**src/rtl/param_sync_fifo.sv**
```systemverilog
// Single-clock FIFO with programmable depth/width, threshold flags, sticky
// error flags, synchronous flush and a selectable first-word-fall-through read port.
module param_sync_fifo #(
  parameter int DATA_WIDTH   = 4,
  parameter int DEPTH        = 16,
  parameter int AFULL_LEVEL  = 12,
  parameter int AEMPTY_LEVEL = 4,
  parameter int FWFT         = 0
) (
  input  logic                    inClock,
  input  logic                    inReset,
  input  logic                    inClear,
  input  logic [DATA_WIDTH-1:0]   inData,
  input  logic                    inWriteEnable,
  input  logic                    inReadEnable,
  output logic [DATA_WIDTH-1:0]   outData,
  output logic                    outValid,
  output logic                    outEmpty,
  output logic                    outFull,
  output logic                    outAlmostEmpty,
  output logic                    outAlmostFull,
  output logic [$clog2(DEPTH):0]  outCount,
  output logic                    outOverflow,
  output logic                    outUnderflow
);

  localparam int AW = (DEPTH > 1) ? $clog2(DEPTH) : 1;
  localparam int CW = AW + 1;

  if ((DEPTH < 2) || ((DEPTH & (DEPTH - 1)) != 0)) begin : g_bad_depth
    $error("param_sync_fifo: DEPTH must be a power of 2 and at least 2");
  end
  if ((AFULL_LEVEL < 1) || (AFULL_LEVEL > DEPTH)) begin : g_bad_afull
    $error("param_sync_fifo: AFULL_LEVEL must be in 1..DEPTH");
  end
  if ((AEMPTY_LEVEL < 0) || (AEMPTY_LEVEL > DEPTH - 1)) begin : g_bad_aempty
    $error("param_sync_fifo: AEMPTY_LEVEL must be in 0..DEPTH-1");
  end

  logic [DATA_WIDTH-1:0] mem_q [DEPTH];
  logic [AW-1:0]         wr_ptr_q, wr_ptr_d;
  logic [AW-1:0]         rd_ptr_q, rd_ptr_d;
  logic [CW-1:0]         count_q, count_d;
  logic [DATA_WIDTH-1:0] rdata_q, rdata_d;
  logic                  valid_q, valid_d;
  logic                  ovf_q, ovf_d;
  logic                  udf_q, udf_d;
  logic                  empty_s, full_s;
  logic                  rd_acc_s, wr_acc_s, mem_we_s;

  // Status decodes of the count register.
  always_comb begin
    empty_s = (count_q == {CW{1'b0}});
    full_s  = (count_q == CW'(DEPTH));
  end

  // Accept rules, pointer/count/flag next-state and registered read data.
  always_comb begin
    rd_acc_s = inReadEnable & ~empty_s;
    wr_acc_s = inWriteEnable & (~full_s | rd_acc_s);
    wr_ptr_d = wr_ptr_q;
    rd_ptr_d = rd_ptr_q;
    count_d  = count_q;
    rdata_d  = rdata_q;
    valid_d  = 1'b0;
    ovf_d    = ovf_q;
    udf_d    = udf_q;
    mem_we_s = 1'b0;
    if (inClear) begin
      // Flush wins over any read or write presented in the same cycle.
      wr_ptr_d = {AW{1'b0}};
      rd_ptr_d = {AW{1'b0}};
      count_d  = {CW{1'b0}};
      valid_d  = 1'b0;
      ovf_d    = 1'b0;
      udf_d    = 1'b0;
      mem_we_s = 1'b0;
    end else begin
      mem_we_s = wr_acc_s;
      if (wr_acc_s) begin
        wr_ptr_d = wr_ptr_q + AW'(1);
      end else begin
        wr_ptr_d = wr_ptr_q;
      end
      if (rd_acc_s) begin
        rd_ptr_d = rd_ptr_q + AW'(1);
        rdata_d  = mem_q[rd_ptr_q];
        valid_d  = 1'b1;
      end else begin
        rd_ptr_d = rd_ptr_q;
        rdata_d  = rdata_q;
        valid_d  = 1'b0;
      end
      case ({wr_acc_s, rd_acc_s})
        2'b10:   count_d = count_q + CW'(1);
        2'b01:   count_d = count_q - CW'(1);
        default: count_d = count_q;
      endcase
      if (inWriteEnable && !wr_acc_s) begin
        ovf_d = 1'b1;
      end else begin
        ovf_d = ovf_q;
      end
      if (inReadEnable && !rd_acc_s) begin
        udf_d = 1'b1;
      end else begin
        udf_d = udf_q;
      end
    end
  end

  // Control state registers.
  always_ff @(posedge inClock or negedge inReset) begin
    if (!inReset) begin
      wr_ptr_q <= {AW{1'b0}};
      rd_ptr_q <= {AW{1'b0}};
      count_q  <= {CW{1'b0}};
      rdata_q  <= {DATA_WIDTH{1'b0}};
      valid_q  <= 1'b0;
      ovf_q    <= 1'b0;
      udf_q    <= 1'b0;
    end else begin
      wr_ptr_q <= wr_ptr_d;
      rd_ptr_q <= rd_ptr_d;
      count_q  <= count_d;
      rdata_q  <= rdata_d;
      valid_q  <= valid_d;
      ovf_q    <= ovf_d;
      udf_q    <= udf_d;
    end
  end

  // Storage array; contents deliberately survive reset.
  always_ff @(posedge inClock) begin
    if (mem_we_s) begin
      mem_q[wr_ptr_q] <= inData;
    end
  end

  // Read port: registered data, or the head word shown directly in FWFT mode.
  always_comb begin
    if (FWFT != 0) begin
      outValid = ~empty_s;
      if (empty_s) begin
        outData = {DATA_WIDTH{1'b0}};
      end else begin
        outData = mem_q[rd_ptr_q];
      end
    end else begin
      outValid = valid_q;
      outData  = rdata_q;
    end
  end

  assign outEmpty       = empty_s;
  assign outFull        = full_s;
  assign outAlmostEmpty = (count_q <= CW'(AEMPTY_LEVEL));
  assign outAlmostFull  = (count_q >= CW'(AFULL_LEVEL));
  assign outCount       = count_q;
  assign outOverflow    = ovf_q;
  assign outUnderflow   = udf_q;

endmodule

```
**config.mk**
```make
export PLATFORM = ihp-sg13g2
export DESIGN_NAME = param_sync_fifo
export DESIGN_NICKNAME = d
export VERILOG_FILES = /design/src/rtl/param_sync_fifo.sv
export SDC_FILE = /design/constraint.sdc
export NUM_CORES = 1
export LEC_CHECK = 0
export ABC_CLOCK_PERIOD_IN_PS = 2700
export BUFFER_PORTS_ARGS = -buffer_cell sg13g2_buf_2
export CORE_MARGIN = 18
export CORE_UTILIZATION = 40
export CTS_CLUSTER_SIZE = 8
export DETAILED_ROUTE_END_ITERATION = 10
export MAX_ROUTING_LAYER = Metal4
export RECOVER_POWER = 50
export SLEW_MARGIN = 10
export SYNTH_ARGS = -nofsm -noshare
export SYNTH_HDL_FRONTEND = slang
export SYNTH_SLANG_ARGS = --single-unit
```
**constraint.sdc**
```tcl
create_clock -name inClock -period 2.7 [get_ports inClock]
set_input_delay 0.54 -clock inClock [delete_from_list [all_inputs] [get_ports inClock]]
set_output_delay 0.54 -clock inClock [all_outputs]
set_load 0.05 [all_outputs]
```
**ihp-sg13g2_excerpts/config.mk**
```make
# From ihp-sg13g2/config.mk (excerpt)
# A value set with ?= is a default, which the design's own settings replace.
export DONT_USE_CELLS += \
sg13g2_lgcp_1 \
sg13g2_sighold \
sg13g2_slgcp_1 \
sg13g2_dfrbp_2
export IO_PLACER_V ?= Metal2
export IO_PLACER_H ?= Metal3
export MIN_ROUTING_LAYER    ?= Metal2
export MAX_ROUTING_LAYER    ?= Metal5
```
**ihp-sg13g2_excerpts/tech.lef**
```lef
# From ihp-sg13g2/lef/sg13g2_tech.lef (excerpt)
LAYER Metal1
  TYPE ROUTING ;
  DIRECTION HORIZONTAL ;
  PITCH 0.42 ;
  WIDTH 0.16 ;
END Metal1
LAYER Metal2
  TYPE ROUTING ;
  DIRECTION VERTICAL ;
  PITCH 0.48 ;
  WIDTH 0.20 ;
END Metal2
LAYER Metal3
  TYPE ROUTING ;
  DIRECTION HORIZONTAL ;
  PITCH 0.42 ;
  WIDTH 0.20 ;
END Metal3
LAYER Metal4
  TYPE ROUTING ;
  DIRECTION VERTICAL ;
  PITCH 0.48 ;
  WIDTH 0.20 ;
END Metal4
LAYER Metal5
  TYPE ROUTING ;
  DIRECTION HORIZONTAL ;
  PITCH 0.42 ;
  WIDTH 0.20 ;
END Metal5
# From ihp-sg13g2/lef/sg13g2_stdcell.lef (excerpt)
SITE CoreSite
  CLASS CORE ;
  SIZE 0.48 BY 3.78 ;
END CoreSite
```
**ihp-sg13g2_excerpts/setRC.tcl**
```tcl
# From ihp-sg13g2/setRC.tcl (excerpt)
# Resistance in kohm and capacitance in pF, per um of wire. Final timing uses extracted values instead.
set_layer_rc -layer Metal2 -resistance 2.53519E-03 -capacitance 1.69121E-04
set_layer_rc -layer Metal3 -resistance 1.54329E-03 -capacitance 1.82832E-04
set_layer_rc -layer Metal4 -resistance 6.31424E-04 -capacitance 1.66454E-04
set_layer_rc -layer Metal5 -resistance 6.84051E-04 -capacitance 8.57431E-05
set_wire_rc -signal -resistance 2.07259E-03 -capacitance 1.73072E-04
set_wire_rc -clock -resistance 2.48603E-03 -capacitance 1.44812E-04
```
**ihp-sg13g2_excerpts/cells.lib**
```liberty
/* Excerpt of the cell library that the flow read, with its values unchanged. Cells: for some kinds
   of gate, the type with the most instances after synthesis (run 1). It also covers part of the
   worst setup path after layout (run 1). Some of that path's arcs have their delay table, with only
   the index points near the path's slews and loads. Where several tables fit an arc's edges, the
   slowest sets its delay; tables that set no delay on this path are left out. Everything else is
   left out. */
/* ihp-sg13g2/lib/sg13g2_stdcell_typ_1p20V_25C.lib */
library (sg13g2_stdcell_typ_1p20V_25C) {
  delay_model : table_lookup;
  capacitive_load_unit (1,pf);
  leakage_power_unit : "1pW";
  time_unit : "1ns";
  voltage_unit : "1V";
  nom_temperature : 25;
  nom_voltage : 1.2;
  operating_conditions (sg13g2_stdcell_typ_1p20V_25C) {
    process : 1;
    temperature : 25;
    voltage : 1.2;
  }
  lu_table_template (TIMING_DELAY_7x7ds1) {
    variable_1 : input_net_transition;
    variable_2 : total_output_net_capacitance;
  }
  cell (sg13g2_a21oi_1) {
    area : 9.072;
    pin (Y) {
      direction : "output";
      function : "!((A1*A2)+B1)";
      max_capacitance : 0.3;
      timing () {
        related_pin : "A2";
        timing_sense : negative_unate;
        timing_type : combinational;
        cell_fall (TIMING_DELAY_7x7ds1) {
          index_1 ("0.3294, 0.6408, 1.263, 2.5074");
          index_2 ("0.001, 0.0234, 0.039");
          values ( \
            "0.117786, 0.261257, 0.336195", \
            "0.153592, 0.344823, 0.436272", \
            "0.200996, 0.46861, 0.587389", \
            "0.265774, 0.637842, 0.805929" \
          );
        }
      }
    }
    pin (A1) {
      direction : "input";
      capacitance : 0.00301392;
    }
    pin (A2) {
      direction : "input";
      capacitance : 0.00304949;
    }
    pin (B1) {
      direction : "input";
      capacitance : 0.00287829;
    }
  }
  cell (sg13g2_buf_1) {
    area : 7.2576;
    cell_leakage_power : 110.317;
    pin (X) {
      direction : "output";
      function : "A";
      max_capacitance : 0.3;
    }
    pin (A) {
      direction : "input";
      capacitance : 0.00226339;
    }
  }
  cell (sg13g2_dfrbpq_1) {
    area : 48.9888;
    cell_leakage_power : 510.516;
    pin (Q) {
      direction : "output";
      function : "IQ";
      max_capacitance : 0.3;
      timing () {
        related_pin : "CLK";
        timing_sense : non_unate;
        timing_type : rising_edge;
        cell_fall (TIMING_DELAY_7x7ds1) {
          index_1 ("0.0186, 0.0966");
          index_2 ("0.001, 0.0234");
          values ( \
            "0.154285, 0.209118", \
            "0.191894, 0.246853" \
          );
        }
      }
    }
    pin (CLK) {
      direction : "input";
      capacitance : 0.00276968;
    }
    pin (D) {
      direction : "input";
      capacitance : 0.00141962;
    }
    pin (RESET_B) {
      direction : "input";
      capacitance : 0.00508666;
    }
    ff (IQ,IQN) {
      clear : "RESET_B'";
      clocked_on : "CLK";
      next_state : "D";
    }
  }
  cell (sg13g2_mux2_1) {
    area : 18.144;
    cell_leakage_power : 246.339;
    pin (X) {
      direction : "output";
      function : "(!S*A0)+(S*A1)";
      max_capacitance : 0.3;
      timing () {
        related_pin : "S";
        timing_sense : negative_unate;
        timing_type : combinational;
        when : "(A0 * !A1)";
        cell_fall (TIMING_DELAY_7x7ds1) {
          index_1 ("0.174, 0.3294, 0.6408");
          index_2 ("0.001, 0.0234");
          values ( \
            "0.193266, 0.259153", \
            "0.223782, 0.289763", \
            "0.268417, 0.334422" \
          );
        }
      }
    }
    pin (A0) {
      direction : "input";
      capacitance : 0.00278055;
    }
    pin (A1) {
      direction : "input";
      capacitance : 0.00288461;
    }
    pin (S) {
      direction : "input";
      capacitance : 0.00505031;
    }
  }
  cell (sg13g2_nand2b_1) {
    area : 9.072;
    pin (Y) {
      direction : "output";
      function : "!(!A_N*B)";
      max_capacitance : 0.3;
      timing () {
        related_pin : "B";
        timing_sense : negative_unate;
        timing_type : combinational;
        cell_rise (TIMING_DELAY_7x7ds1) {
          index_1 ("0.174, 0.3294");
          index_2 ("0.001, 0.0234, 0.039");
          values ( \
            "0.0661732, 0.168479, 0.217948", \
            "0.0846568, 0.222798, 0.284512" \
          );
        }
      }
    }
    pin (A_N) {
      direction : "input";
      capacitance : 0.00224218;
    }
    pin (B) {
      direction : "input";
      capacitance : 0.00302537;
    }
  }
  cell (sg13g2_nor2_1) {
    area : 7.2576;
    cell_leakage_power : 82.9235;
    pin (Y) {
      direction : "output";
      function : "!(A+B)";
      max_capacitance : 0.3;
    }
    pin (A) {
      direction : "input";
      capacitance : 0.00304068;
    }
    pin (B) {
      direction : "input";
      capacitance : 0.00291906;
    }
  }
  cell (sg13g2_nor4_1) {
    area : 10.8864;
    pin (Y) {
      direction : "output";
      function : "!(A+B+C+D)";
      max_capacitance : 0.3;
      timing () {
        related_pin : "A";
        timing_sense : negative_unate;
        timing_type : combinational;
        cell_rise (TIMING_DELAY_7x7ds1) {
          index_1 ("0.0966, 0.174");
          index_2 ("0.039, 0.0648");
          values ( \
            "0.592505, 0.895954", \
            "0.612178, 0.915749" \
          );
        }
      }
    }
    pin (A) {
      direction : "input";
      capacitance : 0.00298675;
    }
    pin (B) {
      direction : "input";
      capacitance : 0.003003;
    }
    pin (C) {
      direction : "input";
      capacitance : 0.00297233;
    }
    pin (D) {
      direction : "input";
      capacitance : 0.00283259;
    }
  }
}
```
-- Word-level counts from Yosys, hierarchy flattened
Memories as Yosys holds them, arrays and structs flattened. A register that Yosys moved wholly into a read port is not among the register bits.
Index checks and enable logic that the tools add are counted.
- eq/ne operators: 3
- bitwise operators: 6
- $add $sub $neg: 4
- reduce and logical (&&, ||, !) cells: 12
- multiplexer cells: 15
- magnitude comparators: 2
- operator list (operator ; number):
    4-bit two-way mux ; 4
    5-bit case mux with 2 select lines ; 1
    1-bit two-way mux ; 9
    4-bit by 1-bit adder with 4-bit output, second input constant ; 2
    2-bit nonzero test ; 4
    5-bit by 1-bit adder with 5-bit output, second input constant ; 1
    5-bit == test, second input constant ; 1
    5-bit by 4-bit >= comparator with 1-bit output, second input constant ; 1
    5-bit by 3-bit <= comparator with 1-bit output, second input constant ; 1
    5-bit logical NOT ; 1
    5-bit two-way mux ; 1
    5-bit by 1-bit subtractor with 5-bit output, second input constant ; 1
    1-bit logical NOT ; 3
    1-bit NOT ; 3
    3-bit nonzero test ; 1
    1-bit AND ; 2
    2-bit by 1-bit == test with 1-bit output, second input constant ; 1
    2-bit == test, second input constant ; 1
    1-bit logical AND ; 2
    2-bit AND reduction ; 1
    1-bit bitwise OR ; 1
- logic and storage cells: 49
- output and inout bits: 16
- memories kept: 1
- flip-flop bits (word level): 16
- RAM bits: 64
- memory list (memory ; words ; width ; rd ports ; clocked after memory_dff ; wr ports ; line ; source):
    mem_q ; 16 ; 4 ; 1 ; 1 ; 1 ; 40 ; logic [DATA_WIDTH-1:0] mem_q [DEPTH];

-- Depth between registers and ports, before layout
Gate-level depths: netlist (run 1).
- word-level depth: 9
- gate-level depth with buffers: 7

-- Worst setup path before layout (run 1)
Ideal clock, no wire load.
- kind: flip-flop to output port
- from: reg count_q[0] (netlist: outCount[0])
- to: out outEmpty
- arrival: 1.105 ns
- stages on the path, launching flop included: 5
- data required time: 2.160 ns
- buffers on the path: 2
- path slack: 1.055 ns
- cell sequence: dfrbpq_1 > buf_8 > or4_2 > buf_1 > nor2_1
- word-level cells in the longest chain between the ends: 1
- RTL lines (what ; line ; source):
    start: declaration ; 43 ; logic [CW-1:0] count_q, count_d;
    start signal: assignment ; 117 ; count_q <= {CW{1'b0}};
    start signal: assignment ; 125 ; count_q <= count_d;
    5-bit logical NOT ; 53 ; empty_s = (count_q == {CW{1'b0}});
    end: declaration ; 18 ; output logic outEmpty,
No other way between the ends.

-- Worst setup path after layout (run 1)
- from: reg count_q[0] (netlist: outCount[0])
- to: reg rdata_q[1] (netlist: outData[1]) (read register of mem_q)
- word-level cells in the longest chain between the ends: 4
- RTL lines (what ; line ; source):
    5-bit logical NOT ; 53 ;
    1-bit NOT ; 59 ; rd_acc_s = inReadEnable & ~empty_s;
    1-bit AND ; 59 ;
    2-bit AND reduction (no source line) ; n/a ;
    end: declaration ; 44 ; logic [DATA_WIDTH-1:0] rdata_q, rdata_d;
No other way between the ends.
A chain may end at the register's enable or synchronous reset.

-- The excerpt's cells in the synthesized netlist (run 1)
- cells by type (library cell ; number ; area of all instances (sq um)):
    mux2_1 ; 86 ; 1560.4
    dfrbpq_1 ; 84 ; 4115.1
    buf_1 ; 27 ; 196.0
    nor2_1 ; 18 ; 130.6
    a21oi_1 ; 8 ; 72.6
    nor4_1 ; 4 ; 43.5
    nand2b_1 ; 3 ; 27.2
    other types (26) ; 111 ; 1565.8
    all cells ; 341 ; 7711.2

-- Slew, load and delay along the final worst setup path (run 1)
Loads are pin plus wire capacitance. Wire resistance can move a delay away from a plain table lookup.
- kind: flip-flop to flip-flop
- clock arrival at the launching flip-flop: 0.3402 ns
- arc by arc (library cell ; pins ; edge in and out ; input wire delay (ns) ; input transition (ns) ; load capacitance (pF) ; arc delay (ns)):
    dfrbpq_1 ; CLK->Q ; rise->fall ; 0.0000 ; 0.0352 ; 0.0113 ; 0.1873
    buf_1 ; A->X ; fall->fall ; 0.0001 ; 0.0430 ; 0.0340 ; 0.1419
    nor4_1 ; A->Y ; fall->rise ; 0.0007 ; 0.1108 ; 0.0426 ; 0.6379
    a21oi_1 ; A2->Y ; rise->fall ; 0.0007 ; 0.7417 ; 0.0363 ; 0.4434
    nand2b_1 ; B->Y ; fall->rise ; 0.0011 ; 0.3194 ; 0.0300 ; 0.2447
    mux2_1 ; S->X ; rise->fall ; 0.0006 ; 0.1882 ; 0.0017 ; 0.1981
- arrival: 2.1968 ns
- data required time: 2.9240 ns
- path slack: 0.7272 ns

==> run metrics, run 1 <==
status finished with violations; failing checks fanout limit; vias 2,732; total power per unit cell area 364 nW/um^2; startpoint types register; clock skew 0.00746 ns; Worst Hold Class register to register; most common cell after layout, fill and taps aside mux2_1; CTS Root Buffer Type buf_4; drt initial violations 160; die area 30,600 sq um; Worst Max-Slew Pin Slew 0.742 ns; largest net degree at the start of global routing 17; Tcrit/Tclk final 73.1%; IO Pins 25; Initial Util 41.0%; Post-CTS Setup Bufs 0; endpoints failing hold 0; RSZ-0062 raised after global routing no; DR DRC count 0; #FFs+latches synth 84; maximum ir drop on the vdd rail 2.67 mV; distinct cell type count after synthesis 33; first-pass GRT wire length 20.1 mm; Core Area 18,800 sq um; Post-Place Cell Area 8210 sq um; Seq/Total Area, Yosys 53.4%; PortBufs 24; number of CTS-inserted buffers 17; tap cells 0; CTS tree built; final hold slack 0.289 ns; later-pin clock latency in the skew report 0.34 ns; Cell Rows 36; routed len/inst 27.7 um; post-CTS sizing 0; Final HPWL DP 9.20 mm; Post-Route WL 12.3 mm; DP Worst Slack 0.837 ns; final core occ 45.8%; WS Path Type register to register; initial antenna violation count 0; clk sinks 84; min Tclk post-route 1.97 ns; Clock Pin Slew Worst Setup and Hold Paths 0.04 ns; H-tree levels 4; commonest cells after routing, fill and taps aside mux2_1, dfrbpq_1, tiehi; WP data arrival 2.20 ns; remaining global-route overflow 0; Max Slew Vio Count 0; pins over their fanout limit 1; Mapped Area 7710 sq um; Area growth, synth to finish 11.6%; Post-Synthesis Cells 341; CP required 2.92 ns; die width 175 um; mean area per synthesized cell 22.6 sq um; routed vias/inst 6.17; Final setup viols 0; GP Congestion 0.573; critical path fanouts, max 8; Ys Warns 1; setup TNS 0 ns; Final nets 442; Multi-input gate area 3110 sq um; Post-CTS Hold Buffers 0; CTS max path bufs 2; Antenna Nets Post-Route 0; Slew HR 70.4%; share of cells above drive strength 1 6.55%; vias in the first global route 2,995; # fillers 1,077; die height 175 um; router iterations before antenna repair 4; post-route setup slack 0.727 ns; Sequential Area 4120 sq um; overall routing resource usage 8.12%; max cap viols 0; Max Freq 507 MHz; cell area after layout 8610 sq um; Leak Pwr 680 nW; CP Capture Type register; antenna fix cells 0
## path summary, 6_finish.rpt
kind	slack, ns	start	endpoint	cells past startpoint
worst max register to register	0.73	outCount[0]	outData[1]	5
max in group asynchronous	1.87	inReset	outData[1]	2
worst max-delay path	0.73	outCount[0]	outData[1]	5
worst min register to register	0.29	outUnderflow	outUnderflow	2
min in group asynchronous	0.54	inReset	outCount[1]	1
worst min-delay path	0.29	outUnderflow	outUnderflow	2
## power breakdown
group          internal, mW  total [mW]  switching [mW]
Clock                 0.460       0.790           0.329
Sequential             1.84        1.89          0.0452
Combinational         0.216       0.456           0.240
Total                  2.52        3.14           0.614
## critical path, stage by stage, from the launching register on
cell      delay [ns]
dfrbpq_1        0.19
buf_1           0.14
nor4_1          0.64
a21oi_1         0.44
nand2b_1        0.24
mux2_1          0.20
## synthesized netlist by cell type
library cell	count	area, sq um
a21o_1	4	50.8
a21oi_1	8	72.6
a21oi_2	3	43.5
a221oi_1	1	14.5
a22oi_1	1	10.8
and2_1	4	36.3
and4_1	1	14.5
buf_1	27	196
buf_2	10	90.7
buf_4	1	14.5
buf_8	3	70.8
dfrbpq_1	84	4120
inv_1	13	70.8
mux2_1	86	1560
mux4_1	16	610
nand2_1	10	72.6
nand2_2	1	10.9
nand2b_1	3	27.2
nand2b_2	1	14.5
nand3_1	5	45.4
nand3b_1	1	12.7
nand4_1	10	109
nor2_1	18	131
nor2b_1	6	54.4
nor3_1	6	54.4
nor4_1	4	43.5
nor4_2	1	21.8
o21ai_1	6	54.4
or2_1	1	9.07
or3_1	1	12.7
or4_2	1	16.3
tiehi	1	7.26
xnor2_1	3	43.5
## cell type report
type / instances / share of cell area, %
Timing Repair Buffer: 51 / 4.51
Clock inverter: 12 / 0.759
Clock buffer: 17 / 4.55
Sequential cell: 84 / 47.8
Tie cell: 64 / 5.40
Inverter: 13 / 0.822
Multi-Input combinational cell: 202 / 36.2
## through the flow
step | cells | power [mW]
after floorplan | 404 | 2.29
after global placement | 414 | 2.38
after detailed placement | 414 | 2.38
after CTS | 443 | 3.18
after global routing | 443 | 3.25
final | 443 | 3.14
## layer usage
| metal | vias to the layer above | global-route usage (%) | wire [um] |
|---|---|---|---|
| Metal5 | - | - | 0 |
| Metal4 | 0 | 0 | 182 |
| Metal3 | 34 | 9.16 | 5560 |
| Metal2 | 1282 | 14.9 | 6530 |
| Metal1 | 1416 | - | - |
## cell families (layout without fill, tap and decap cells)
kind of cell	after synthesis	count (layout)	synth area share [%]
muxes	102	102	28.1
buffers and inverters	54	93	5.74
AOI/OAI and AO/OA	23	23	3.20
DFF	84	84	53.4
xor gates and xnor gates	3	3	0.565
other	1	64	0.0941
and+or+nand+nor	74	74	8.89
## state kept, by name, indices dropped and copies added (netlist names)
name          count
mem_q            64
rd_ptr_q          4
outOverflow       1
outValid          1
outData           4
outUnderflow      1
outCount          5
wr_ptr_q          4
(Power assumes the default switching activity.)
==> run 2: changes to the inputs <==
Settings changed: ABC_CLOCK_PERIOD_IN_PS 2700 to 2000.
Clock period 2.7 ns to 2 ns, I/O delays scaled along.
==> run 2 against run 1 <==
Net effect: the flow still finishes with violations (fanout limit); sequential power rose by 35%; utilization rose by 0.15 points; worst setup slack got worse by 0.35 ns; global-route usage barely moved; die area did not move; register-to-register slack got worse by 0.16 ns; cell area rose by 0.34%; via count fell by 1.5%; sequential share of layout area fell by 0.16 points; clock-buffer cell count did not move; critical endpoint is now outEmpty.
==> run metrics, run 2 (synthesized netlist as in run 1, its figures left out) <==
WP data arrival 1.23 ns; Leak Pwr 678 nW; pins over their fanout limit 1; routed len/inst 27.7 um; WS Path Type register to output pin; antenna fix cells 0; Cell Rows 36; maximum ir drop on the vdd rail 2.55 mV; critical path fanouts, max 8; IO Pins 25; final hold slack 0.280 ns; CTS Root Buffer Type buf_4; total power per unit cell area 492 nW/um^2; # fillers 1,090; Post-CTS Hold Buffers 0; share of cells above drive strength 1 7.62%; routed vias/inst 6.04; vias in the first global route 2,971; Area growth, synth to finish 12.0%; drt initial violations 115; CP required 1.60 ns; Worst Hold Class input pin to register; H-tree levels 4; initial antenna violation count 0; Slew HR 84.6%; Initial Util 41.0%; Worst Reg2Reg Path Length in Cells 5; Core Area 18,800 sq um; GP Congestion 0.585; Final nets 445; endpoints failing hold 0; max cap viols 0; Max Freq 615 MHz; later-pin clock latency in the skew report 0.34 ns; Clock Pin Slew Worst Setup and Hold Paths 0.04 ns; Worst Max-Slew Pin Slew 0.386 ns; Final setup viols 0; Tcrit/Tclk final 81.3%; most common cell after layout, fill and taps aside mux2_1; tap cells 0; RSZ-0062 raised after global routing no; CTS tree built; die width 175 um; remaining global-route overflow 0; min Tclk post-route 1.63 ns; Final HPWL DP 9.36 mm; CP Capture Type output pin; Max Slew Vio Count 0; number of CTS-inserted buffers 17; DR DRC count 0; setup TNS 0 ns; die height 175 um; Antenna Nets Post-Route 0; vias 2,692; Post-Route WL 12.3 mm; Post-CTS Setup Bufs 0; router iterations before antenna repair 4; CTS max path bufs 2; clock skew 0.00753 ns; commonest cells after routing, fill and taps aside mux2_1, dfrbpq_1, tiehi; failing checks fanout limit; Reg with most FFs mem_q; max reg flops 64; PortBufs 24; largest net degree at the start of global routing 17; startpoint types register; clk sinks 84; status finished with violations; post-CTS sizing 0; first-pass GRT wire length 20.1 mm; Hold Path Cell Cnt 3; overall routing resource usage 8.09%; die area 30,600 sq um
run 2: changes by cell type in the layout (fill, tap and decap cells not counted):
cell	before	now
buf_2	10	16
buf_1	41	38
nand2_1	10	11
nand2_2	1	0
run 2: final timing paths:
kind | from | end | slack (ns)
hold / removal | inReadEnable | outUnderflow | 0.28
min in group asynchronous | inReset | outData[2] | 0.35
setup reg to reg | outCount[3] | outData[2] | 0.57
max in group asynchronous | inReset | outCount[3] | 1.31
setup / recovery | outCount[1] | outEmpty | 0.37
hold reg to reg | outUnderflow | outUnderflow | 0.29
run 2: final cells by class:
type	count	area, sq um	area share, %
inverter	13	70.8	0.819
clock inverter	12	65.3	0.756
timing repair buffer	54	421	4.87
sequential	84	4120	47.6
tie	64	464	5.38
multi-input combinational	202	3110	36.0
clock buffer	17	392	4.54
run 2: metal layers:
layer | part of all wire, % | routed length [um] | track usage (%)
Metal5 | 0 | 0 | -
Metal2 | 56 | 6930 | 15.1
Metal3 | 43 | 5260 | 8.89
Metal4 | 1.2 | 147 | 0
run 2: report_power, final:
group | internal, mW | switching [mW]
sequential | 2.49 | 0.0603
clock | 0.622 | 0.446
combinational | 0.297 | 0.333
total | 3.41 | 0.839
run 2: worst max-delay path, cell delays in order, from the launching register on:
cell and delay (ns):
dfrbpq_1 0.18, buf_1 0.14, or4_2 0.31, nor2_1 0.09
buf_2 0.17
run 2: through the flow:
stage	power [mW]	utilization, %	instance area (sq um)	setup slack (ns)	cells
finish	4.25	45.9	8640	0.373	446
global route	4.40	45.9	8640	0.250	446
CTS	4.29	46.2	8690	0.351	446
detailed placement	3.22	43.8	8240	0.453	417
global placement	3.21	43.8	8240	0.414	417
floorplan	3.09	-	8170	0.495	404
==> run 3: changes to the inputs <==
Settings changed: ABC_CLOCK_PERIOD_IN_PS 2000 to 1400.
Clock period 2 ns to 1.4 ns, I/O delays scaled along.
==> run 3 against run 2 <==
Net effect: the run still ends with fanout limit unresolved; via count increased by 2.6%; largest cell class unchanged; worst hold slack got worse by 0.14 ns; critical path depth unchanged; cell area increased by 3.6%; final cell count increased by 3.8%; clock power increased by 44%; die area unchanged; register-to-register slack got worse by 0.43 ns; flip-flop and latch count unchanged; clock skew decreased by 0.0031 ns; first-iteration DRC count increased by 43%; sequential power increased by 43%.
==> run metrics, run 3 (synthesized netlist as in run 1, its figures left out) <==
commonest cells after routing, fill and taps aside mux2_1, dfrbpq_1, tiehi; DR DRC count 0; status finished with violations; Post-Route WL 12.4 mm; CP required 1.12 ns; Core Area 18,800 sq um; startpoint types register; overall routing resource usage 8.02%; later-pin clock latency in the skew report 0.34 ns; most common cell after layout, fill and taps aside mux2_1; DP Worst Slack 0.0502 ns; Crit. path cell count 4; RSZ-0062 raised after global routing yes; CP peak stage delay 0.24 ns; die area 30,600 sq um; Reg with most FFs mem_q; Initial Util 41.0%; die height 175 um; Max Slew Vio Count 0; Combinational Power Share 16.1%; number of CTS-inserted buffers 17; Antenna Nets Post-Route 0; CP Capture Type output pin; GP Congestion 0.571; Worst Reg2Reg Path Length in Cells 5; total power per unit cell area 691 nW/um^2; Worst Max-Slew Pin Slew 0.304 ns; vias in the first global route 2,975; final core occ 47.6%; setup TNS 0 ns; Slew HR 87.9%; Slowest cell on crit path or4_2; Final Non-Filler Cells 463; first-pass GRT wire length 19.8 mm; Final setup viols 0; share of cells above drive strength 1 13.4%; CTS Root Buffer Type buf_4; sequential share of power 59.0%; tap cells 0; clock skew 0.00442 ns; Hold Path Cell Cnt 3; CP Cell Sequence buf_8 -> or4_2 -> nor2_2 -> buf_8; Tcrit/Tclk final 95.7%; most used cell, CP buf_8; Cell Rows 36; WS Path Type register to output pin; Post-Place Cell Area 8380 sq um; largest net degree at the start of global routing 17; min Tclk post-route 1.34 ns; Final HPWL DP 9.19 mm; Final nets 462; CP delay by family, top simple AND/OR/NAND/NOR gates; routed vias/inst 5.97; pins over their fanout limit 1; die width 175 um; post-route setup slack 0.0603 ns; Internal Power 4.94 mW; total chip power 6.18 mW; CTS max path bufs 2; Leak Pwr 669 nW; failing checks fanout limit; endpoints failing hold 0; final hold slack 0.145 ns; WP data arrival 1.06 ns; PortBufs 24; Sw Share 20.0%; remaining global-route overflow 0; initial antenna violation count 0; critical path fanouts, max 4; Area growth, synth to finish 16.1%; clock power share 24.9%; max reg flops 64; maximum ir drop on the vdd rail 5.47 mV; Clock Pin Slew Worst Setup and Hold Paths 0.04 ns; routed len/inst 26.7 um; drt initial violations 164; Worst Hold Class input pin to register; Psw 1.24 mW; router iterations before antenna repair 4; vias 2,763; critical path buffer and inverter count 2; CTS tree built; max cap viols 0; Placed Cells 428; clk sinks 84; antenna fix cells 0; H-tree levels 4; cell area after layout 8950 sq um; IO Pins 25; Max Freq 746 MHz
## run 3: cell types whose count changed in the layout (fill, tap and decap cells not counted), sizes merged
cell	delta
buf	+17
## run 3: area by class of cell
class | count | area, sq um
Inverter | 13 | 70.8
Clock inverter | 12 | 65.3
Sequential cell | 84 | 4120
Multi-Input combinational cell | 202 | 3160
Tie cell | 64 | 464
Timing Repair Buffer | 71 | 686
Clock buffer | 17 | 392
Fill cell | 1054 | 9860
## run 3: timing repair
item / in CTS / in global routing
pin swaps: 1 / 4
gates resized for setup: 10 / 5
setup endpoints to repair: 3 / 24
setup buffers: 1 / 5
hold buffers: 0 / 0
## run 3: power by group through the flow
stage,sequential (mW),combinational (mW),clock (mW)
global placement,3.68,0.934,0
detailed placement,3.69,0.940,0
finish,3.65,0.993,1.54
CTS,3.65,0.975,1.56
floorplan,3.78,0.637,0
global route,3.67,1.06,1.65
## run 3: path summary, 6_finish.rpt
path	startpoint	to	slack, ns
worst max register to register	wr_ptr_q[1]	mem_q[15][1]	0.14
worst max-delay path	outCount[3]	outEmpty	0.06
max in group asynchronous	inReset	rd_ptr_q[1]	0.82
worst min register to register	outUnderflow	outUnderflow	0.29
min in group asynchronous	inReset	outCount[3]	0.28
worst min-delay path	inReadEnable	outUnderflow	0.15
## run 3: per-layer routing
layer   up-vias  GRT usage [%]  routed length (um)
Metal1     1452              -                   -
Metal2     1278           14.2                6460
Metal3       33           9.30                5720
Metal4        0          0.208                 200
Metal5        -              -                   0
## run 3: worst min-delay path, delay by kind of cell
kind	cells	cell delay (ns)
AND/OR/NAND/NOR	1	0.03
buffers and inverters	1	0.07
AO/OA/AOI/OAI	1	0.07
